$ cat config.mk
export PLATFORM = ihp-sg13g2
export DESIGN_NAME = sr_latch_driver_flat
export DESIGN_NICKNAME = d
export VERILOG_FILES = /design/src/rtl/sr_latch_driver_if.sv /design/src/rtl/sr_latch_driver.sv /design/src/flat_wrapper.sv
export SDC_FILE = /design/constraint.sdc
export NUM_CORES = 1
export LEC_CHECK = 0
export BUFFER_PORTS_ARGS = -buffer_cell sg13g2_buf_2
export CORE_AREA = 35 35 98 101
export DETAILED_ROUTE_END_ITERATION = 6
export DIE_AREA = 0 0 133 136
export HOLD_SLACK_MARGIN = 0.06
export SLEW_MARGIN = 20
export SYNTH_ARGS = -nofsm -noshare
export SYNTH_HDL_FRONTEND = slang
export SYNTH_SLANG_ARGS = --single-unit
$ cat constraint.sdc
create_clock -name clk -period 1.15 [get_ports clk]
set_input_delay 0.0575 -clock clk [delete_from_list [all_inputs] [get_ports clk]]
set_output_delay 0.0575 -clock clk [all_outputs]
set_load 0.02 [all_outputs]
$ cat src/rtl/sr_latch_driver_if.sv
// Handshake, latch-drive and feedback bundle for sr_latch_driver.
// master = requester plus latch cell; slave = the driver itself.
interface sr_latch_driver_if #(
  parameter int CNT_W = 8
);
  logic             req_valid;
  logic             req_set;
  logic             ready;
  logic             s;
  logic             r;
  logic             q_fb;
  logic             qb_fb;
  logic             done;
  logic             err;
  logic [CNT_W-1:0] err_cnt;

  modport master (
    output req_valid,
    output req_set,
    output q_fb,
    output qb_fb,
    input  ready,
    input  s,
    input  r,
    input  done,
    input  err,
    input  err_cnt
  );

  modport slave (
    input  req_valid,
    input  req_set,
    input  q_fb,
    input  qb_fb,
    output ready,
    output s,
    output r,
    output done,
    output err,
    output err_cnt
  );
endinterface

$ cat src/rtl/sr_latch_driver.sv
// Pulses s or r of a NOR SR latch, settles, then checks Q/QB feedback.
// Optional SR_FB_SYNC_EN: 2-flop feedback synchronizers, settle +2 cycles.
module sr_latch_driver #(
  parameter int PULSE_W = 2,
  parameter int GAP_W   = 1,
  parameter int CNT_W   = 8
) (
  input logic            clk,
  input logic            rst,
  sr_latch_driver_if.slave bus
);

`ifdef SR_FB_SYNC_EN
  localparam int SETTLE_N = GAP_W + 2;
`else
  localparam int SETTLE_N = GAP_W;
`endif
  localparam int MAX_N = (PULSE_W > SETTLE_N) ? PULSE_W : SETTLE_N;
  localparam int CW    = $clog2(MAX_N + 1);

  localparam logic [CW-1:0] PULSE_LD  = CW'(PULSE_W - 1);
  localparam logic [CW-1:0] SETTLE_LD = CW'(SETTLE_N - 1);

  typedef enum logic [1:0] {
    IDLE,
    PULSE,
    SETTLE,
    CHECK
  } state_e;

  state_e           state_q, state_d;
  logic [CW-1:0]    cnt_q, cnt_d;
  logic             cmd_q, cmd_d;
  logic             s_q, s_d;
  logic             r_q, r_d;
  logic             ready_q, ready_d;
  logic             done_q, done_d;
  logic             err_q, err_d;
  logic [CNT_W-1:0] err_cnt_q, err_cnt_d;

  logic q_use;
  logic qb_use;
  logic pass;

`ifdef SR_FB_SYNC_EN
  logic [1:0] q_sync_q, q_sync_d;
  logic [1:0] qb_sync_q, qb_sync_d;

  always_comb begin
    q_sync_d  = {q_sync_q[0], bus.q_fb};
    qb_sync_d = {qb_sync_q[0], bus.qb_fb};
  end

  // Reset to the latch's "cleared" pattern so a fresh check is consistent.
  always_ff @(posedge clk) begin
    if (rst) begin
      q_sync_q  <= 2'b00;
      qb_sync_q <= 2'b11;
    end else begin
      q_sync_q  <= q_sync_d;
      qb_sync_q <= qb_sync_d;
    end
  end

  assign q_use  = q_sync_q[1];
  assign qb_use = qb_sync_q[1];
`else
  assign q_use  = bus.q_fb;
  assign qb_use = bus.qb_fb;
`endif

  assign pass = (q_use == cmd_q) && (qb_use == ~cmd_q);

  always_comb begin
    state_d   = state_q;
    cnt_d     = cnt_q;
    cmd_d     = cmd_q;
    done_d    = 1'b0;
    err_d     = 1'b0;
    err_cnt_d = err_cnt_q;
    s_d       = 1'b0;
    r_d       = 1'b0;
    ready_d   = 1'b0;

    unique case (state_q)
      IDLE: begin
        if (bus.req_valid) begin
          state_d = PULSE;
          cmd_d   = bus.req_set;
          cnt_d   = PULSE_LD;
        end
      end
      PULSE: begin
        if (cnt_q == '0) begin
          state_d = SETTLE;
          cnt_d   = SETTLE_LD;
        end else begin
          cnt_d = cnt_q - CW'(1);
        end
      end
      SETTLE: begin
        if (cnt_q == '0) begin
          // Result is registered so it shows during the CHECK cycle.
          state_d = CHECK;
          cnt_d   = '0;
          done_d  = 1'b1;
          err_d   = ~pass;
          if (!pass && (err_cnt_q != '1)) begin
            err_cnt_d = err_cnt_q + CNT_W'(1);
          end
        end else begin
          cnt_d = cnt_q - CW'(1);
        end
      end
      CHECK: begin
        state_d = IDLE;
        cnt_d   = '0;
      end
      default: begin
        state_d = IDLE;
        cnt_d   = '0;
      end
    endcase

    // Drives follow the next state, so s and r are exclusive by construction.
    s_d     = (state_d == PULSE) &&  cmd_d;
    r_d     = (state_d == PULSE) && !cmd_d;
    ready_d = (state_d == IDLE);
  end

  always_ff @(posedge clk) begin
    if (rst) begin
      state_q   <= IDLE;
      cnt_q     <= '0;
      cmd_q     <= 1'b0;
      s_q       <= 1'b0;
      r_q       <= 1'b0;
      ready_q   <= 1'b1;
      done_q    <= 1'b0;
      err_q     <= 1'b0;
      err_cnt_q <= '0;
    end else begin
      state_q   <= state_d;
      cnt_q     <= cnt_d;
      cmd_q     <= cmd_d;
      s_q       <= s_d;
      r_q       <= r_d;
      ready_q   <= ready_d;
      done_q    <= done_d;
      err_q     <= err_d;
      err_cnt_q <= err_cnt_d;
    end
  end

  assign bus.s       = s_q;
  assign bus.r       = r_q;
  assign bus.ready   = ready_q;
  assign bus.done    = done_q;
  assign bus.err     = err_q;
  assign bus.err_cnt = err_cnt_q;

endmodule

$ cat src/flat_wrapper.sv
// flat-port wrapper written by rule: the top's interface ports become plain ports
module sr_latch_driver_flat 
#(
  parameter int PULSE_W = 2,
  parameter int GAP_W   = 1,
  parameter int CNT_W   = 8
)
  (clk, rst, bus_req_valid, bus_req_set, bus_q_fb, bus_qb_fb, bus_ready, bus_s, bus_r, bus_done, bus_err, bus_err_cnt);
  sr_latch_driver_if #(.CNT_W(CNT_W)) bus_i ();
  input logic clk;
  input logic rst;
  input wire logic [$bits(bus_i.req_valid)-1:0] bus_req_valid;
  input wire logic [$bits(bus_i.req_set)-1:0] bus_req_set;
  input wire logic [$bits(bus_i.q_fb)-1:0] bus_q_fb;
  input wire logic [$bits(bus_i.qb_fb)-1:0] bus_qb_fb;
  output wire logic [$bits(bus_i.ready)-1:0] bus_ready;
  output wire logic [$bits(bus_i.s)-1:0] bus_s;
  output wire logic [$bits(bus_i.r)-1:0] bus_r;
  output wire logic [$bits(bus_i.done)-1:0] bus_done;
  output wire logic [$bits(bus_i.err)-1:0] bus_err;
  output wire logic [$bits(bus_i.err_cnt)-1:0] bus_err_cnt;
  assign bus_i.req_valid = bus_req_valid;
  assign bus_i.req_set = bus_req_set;
  assign bus_i.q_fb = bus_q_fb;
  assign bus_i.qb_fb = bus_qb_fb;
  assign bus_ready = bus_i.ready;
  assign bus_s = bus_i.s;
  assign bus_r = bus_i.r;
  assign bus_done = bus_i.done;
  assign bus_err = bus_i.err;
  assign bus_err_cnt = bus_i.err_cnt;
  sr_latch_driver #(.PULSE_W(PULSE_W), .GAP_W(GAP_W), .CNT_W(CNT_W)) u_core (.clk(clk), .rst(rst), .bus(bus_i));
endmodule
# Word-level counts from Yosys, hierarchy flattened
# Cells that the tools add are included.
[op_classes]
mux = 10
bitwise_logic = 4
eq_ne = 8
n_reduce_logical = 13
n_addsub = 2
[op_table]
columns = ["operator", "n"]
rows = [
  ["$mux W2", 5],
  ["$add A8 B1 Y8 const B", 1],
  ["$ne A8 B8 Y1 const B", 1],
  ["$pmux W2 S4", 1],
  ["$logic_not A2 Y1", 3],
  ["$pmux W2 S3", 1],
  ["$eq A2 B1 Y1 const B", 2],
  ["$eq A2 B2 Y1 const B", 2],
  ["$logic_and A1 B1 Y1", 4],
  ["$not A1 Y1", 4],
  ["$reduce_or A2 Y1", 2],
  ["$mux W1", 3],
  ["$reduce_and A3 Y1", 1],
  ["$reduce_or A3 Y1", 1],
  ["$eq A1 B1 Y1", 2],
  ["$logic_not A1 Y1", 2],
  ["$ne A2 B2 Y1 const B", 1],
  ["$sub A2 B1 Y2 const B", 1],
]
[totals]
reg_bits = 18
in_bits = 6

# Logic depth before layout (Yosys ltp)
[depth]
ltp_word = 6
mapped_depth = 5
mapped_depth_nobuf = 4

# Worst setup path after synthesis
# No wires, ideal clock.
[synth_path]
path_kind = "reg2reg"
from = "register u_core.err_cnt_q[1], in the netlist u_core.bus.err_cnt[1]"
to = "register u_core.err_cnt_q[5], in the netlist u_core.bus.err_cnt[5]"
path_buffers = 0
arrival_ns = 0.864
path_stages_with_launch = 5
path_slack_ns = 0.148
setup_time_ns = 0.138
cell_sequence = "dfrbpq_1 -> nand4_1 -> nor3_2 -> nand3_1 -> a221oi_1"
[synth_between]
elab_chain_cells = 3
word_cells_on_any_way = 4
classes_between = "1 x add/sub; 1 x eq/ne; 2 x reduce/logical"
[synth_lines]
columns = ["item", "line_no", "rtl"]
rows = [
  ["from (decl)", "sr_latch_driver.sv:39", "logic [CNT_W-1:0] err_cnt_q, err_cnt_d;"],
  ["from (signal assigned)", "sr_latch_driver.sv:151", "err_cnt_q <= err_cnt_d;"],
  ["parallel branches: the longest is 3 deep, another holds $add A8 B1 Y8", "--", ""],
]
# Parallel ways; which one is timed is not known.
# A chain may end at the register's enable or synchronous reset.

# Final worst setup path
[layout_path]
from = "register u_core.cmd_q"
to = "register u_core.err_cnt_q[5], in the netlist u_core.bus.err_cnt[5]"
[layout_between]
elab_chain_cells = 6
word_cells_on_any_way = 7
classes_between = "2 x eq/ne; 1 x bitwise; 4 x reduce/logical"
[layout_lines]
columns = ["item", "line_no", "rtl"]
rows = [
  ["from (decl)", "sr_latch_driver.sv:33", "logic cmd_q, cmd_d;"],
  ["from (signal assigned)", "sr_latch_driver.sv:145", "cmd_q <= cmd_d;"],
  ["$not A1 Y1", "sr_latch_driver.sv:72", "assign pass = (q_use == cmd_q) && (qb_use == ~cmd_q);"],
  ["$eq A1 B1 Y1", "sr_latch_driver.sv:72", ""],
  ["$logic_and A1 B1 Y1 *", "sr_latch_driver.sv:72", ""],
  ["$logic_not A1 Y1 *", "sr_latch_driver.sv:108", "if (!pass && (err_cnt_q != '1)) begin"],
  ["$logic_and A1 B1 Y1 *", "sr_latch_driver.sv:108", ""],
  ["$reduce_and A3 Y1 (no source line) *", "--", ""],
]
# Every way passes the cells marked *; elsewhere a longest branch is shown, timed or not.

==> summary.md <==
| Metric | Value |
|---|---|
| Drt initial violations | `39` |
| Clock skew | `about 0.0078 ns` |
| Core area | `~3800 sq um` |
| Via count | `769` |
| Xor and xnor fraction of the mapped netlist area | `0.008929` |
| Post-layout min period | `1.007 ns` |
| TNS Setup | `0 ns` |
| Setup CP Type | `reg -> reg` |
| Cts bufs inserted | `5` |
| Slew Limit Fails | `0` |
| Worst R2R Path Depth | `5` |
| Mapped Area | `about 1600 sq um` |
| Pwr Density | `675.9 nW/um^2` |
| Max-cap viol count | `0` |
| Area fraction in compound gates after synthesis | `0.1060` |
| Chip Height | `136 um` |
| Worst-Margin Slew | `around 0.22 ns` |
| Arrival time worst endpoint | `between 1 and 1.5 ns` |
| Post-DRT Antenna Nets | `0` |
| Largest net degree at the start of global routing | `9` |
| TritonCTS Sinks | `18` |
| Final worst slack | `around 0.14 ns` |
| Area growth syn-to-layout | `23.33%` |
| Initial antenna violation count | `0` |
| Hold_ws | `0.09243 ns` |
| Syn. warnings | `1` |
| GP Congestion | `between 0.4 and 0.5` |
| Setup Buffers After CTS | `0` |
| N_taps | `0` |
| Worst rel slew slack | `0.9105` |
| Syn avg cell area | `roughly 17 sq um` |
| Clk pin slew, worst setup/hold paths | `approximately 0.060 ns` |
| Placed cells | `~130` |
| CP endpoint kind | `flip-flop` |
| WP buf/inv | `1` |
| Starting Density | `0.4275` |
| Top sig layer | `Metal4` |
| Hold Fails Final Rpt | `0` |
| Number of global-route vias before repair | `a little under 800` |
| CTS H-tree lvls | `2` |
| CTS Hold Buffers Added | `1` |
| Hold Crit Depth | `3` |
| Max-fanout violation count | `0` |
| Seq/Total Area, Yosys | `0.5424` |
| Req. time, crit path | `between 1 and 1.5 ns` |
| IO Count | `19` |
| Final nets | `roughly 150` |
| Max Clk Rate | `approximately 0.99 GHz` |
| Tightest Hold Check Type | `in -> reg` |
| # port buffers | `18` |
| Wire per inst | `between 20 and 25 um` |
| CP peak stage delay | `0.20 ns` |
| Global-route wire length before repair | `approximately 4600 um` |
| Pre-CTS setup slack | `between 0.15 and 0.2 ns` |
| Post-synthesis mux area share | `0.03348` |
| Root Buffer | `buf_2` |
| Crit Path Max Fanout | `5` |
| Slowest-stage cell, CP | `dfrbpq_1` |
| DIE AREA | `18090 sq um` |
| CTS tree | `done` |
| Crit path cell chain | `nor2b_1 > a22oi_1 > buf_1 > nand3_1 > a221oi_1` |
| # diodes | `0` |
| RSZ-0062 raised after global routing | `no` |
| HPWL after DPL | `between 2000 and 2500 um` |
| Area share of and/or/nand/nor cells after synthesis | `0.2734` |
| Gr ovfl total | `0` |
| Seq cells post-synth | `18` |
| Resized cells post-CTS | `0` |
| Drt drc | `0` |
| Fraction of layout cells with a size suffix above 1 | `0.1844` |
| Drt via density | `roughly 5.5` |
| WL final | `2952 um` |
| FP Rows | `16` |
| Final setup fails | `0` |
| Top Family by Delay on Critical Path | `compound AO/OA/AOI/OAI gates` |
| Peak supply drop | `about 0.0045 V` |
| GRT Overall Usage | `0.02341` |
| Synth cell types | `25` |
| Horiz. Die Dim | `roughly 130 um` |
| Clk buf depth | `2` |
| WL Metal2 | `roughly 1700 um` |
| Status | `finished, final reports clean` |
| Clock latency on the worst-skew pair | `0.19 ns` |
| Syn Inst Count | `95` |
| Crit start category | `flip-flop` |
| Period utilization | `0.8757` |
| Largest family of logic cells by synthesized area | `simple AND/OR/NAND/NOR gates` |
| Metal4 Routed Length | `about 37 um` |
| Leak Pwr | `between 0.1 and 0.15 uW` |
| Metal3 Wirelength | `between 1000 and 1500 um` |
| Router iterations before antenna repair | `4` |
| Levels on crit path | `5` |
| Post-route insts no fill | `between 100 and 150` |
-- cell families (layout without fill, tap and decap cells) --
group,count (synthesis),after routing
buffers and inverters,8,37
flip-flops,18,18
multiplexers,3,3
AO/OA/AOI/OAI,17,17
AND/OR/NAND/NOR,47,47
XOR/XNOR,1,1
other,1,18
-- metal layers --
metal	vias up	global-route usage
Metal1	423	-
Metal2	330	0.05958
Metal3	16	0.03674
Metal4	0	0
Metal5	-	0
-- Yosys cell counts --
master | number | area [sq um]
a21oi_1 | 11 | 99.79
nand2b_1 | 3 | 27.22
a22oi_1 | 1 | 10.85
o21ai_1 | 2 | 18.14
nor2_1 | 11 | 79.83
a221oi_1 | 3 | 43.55
or2_1 | 1 | 9.072
nand2b_2 | 1 | 14.52
nand3_1 | 3 | 27.22
nor2b_1 | 5 | 45.36
nor3_2 | 2 | 32.66
xor2_1 | 1 | 14.52
nor4_1 | 2 | 21.77
tiehi | 1 | 7.258
mux2_1 | 3 | 54.43
nand4_1 | 4 | 43.55
and2_1 | 1 | 9.072
buf_1 | 2 | 14.52
dfrbpq_1 | 18 | 881.8
nand2_1 | 3 | 21.77
buf_2 | 1 | 9.072
nand3b_1 | 2 | 25.40
inv_1 | 5 | 27.22
nor3_1 | 8 | 72.58
and4_1 | 1 | 14.52
-- final timing paths --
kind | start | endpoint | slack (ns)
worst min-delay path | bus_req_valid | u_core.bus.ready$_SDFF_PP1_ | 0.09
worst max-delay path | u_core.cmd_q$_SDFF_PP0_ | u_core.bus.err_cnt[5]$_SDFFE_PP0P_ | 0.14
worst max register to register | u_core.cmd_q$_SDFF_PP0_ | u_core.bus.err_cnt[5]$_SDFFE_PP0P_ | 0.14
worst min register to register | u_core.cnt_q[1]$_SDFFE_PP0P_ | u_core.cnt_q[1]$_SDFFE_PP0P_ | 0.31
-- per-stage QoR --
stage | total power (uW) | instance area, sq um | util
floorplan | 1084 | 1749 | -
global placement | 1142 | 1932 | 0.5081
detailed placement | 1146 | 1932 | 0.5081
CTS | 1369 | 2005 | 0.5272
global route | 1410 | 2005 | 0.5272
finish | 1355 | 2005 | 0.5272
-- report_power, final --
group	internal, uW	switching [uW]	total (uW)
sequential	910	20.7	931
clock	91.5	133	224
combinational	86.5	114	200
-- worst reg2reg max path: cells and delay by family (launching register included) --
kind            cells  stage delay, ns
simple gates        2            0.19
buf+inv             1            0.17
flops               1            0.20
compound gates      2            0.33
-- area by class of cell --
cell class | instances | area [sq um]
Clock inverter | 2 | 10.89
Clock buffer | 5 | 45.36
Fill cell | 227 | 1798
Tie cell | 18 | 130.6
Sequential cell | 18 | 881.8
Multi-Input combinational cell | 68 | 685.8
Timing Repair Buffer | 25 | 223.2
Inverter | 5 | 27.22
-- registers in the layout, summed over array words and instances (netlist names) --
register	count
u_core.bus.r	1
u_core.bus.s	1
u_core.bus.ready	1
u_core.state_q	2
u_core.bus.err	1
u_core.bus.done	1
u_core.cmd_q	1
u_core.cnt_q	2
u_core.bus.err_cnt	8
-- layout by cell type (no fill, tap or decap) --
cell	count
a21oi_1	11
a221oi_1	3
a22oi_1	1
and2_1	1
and4_1	1
buf_1	6
buf_2	23
dfrbpq_1	18
dlygate4sd3_1	1
inv_1	7
mux2_1	3
nand2_1	3
nand2b_1	3
nand2b_2	1
nand3_1	3
nand3b_1	2
nand4_1	4
nor2_1	11
nor2b_1	5
nor3_1	8
nor3_2	2
nor4_1	2
o21ai_1	2
or2_1	1
tiehi	18
xor2_1	1
Power figures use the tool's default switching activity.
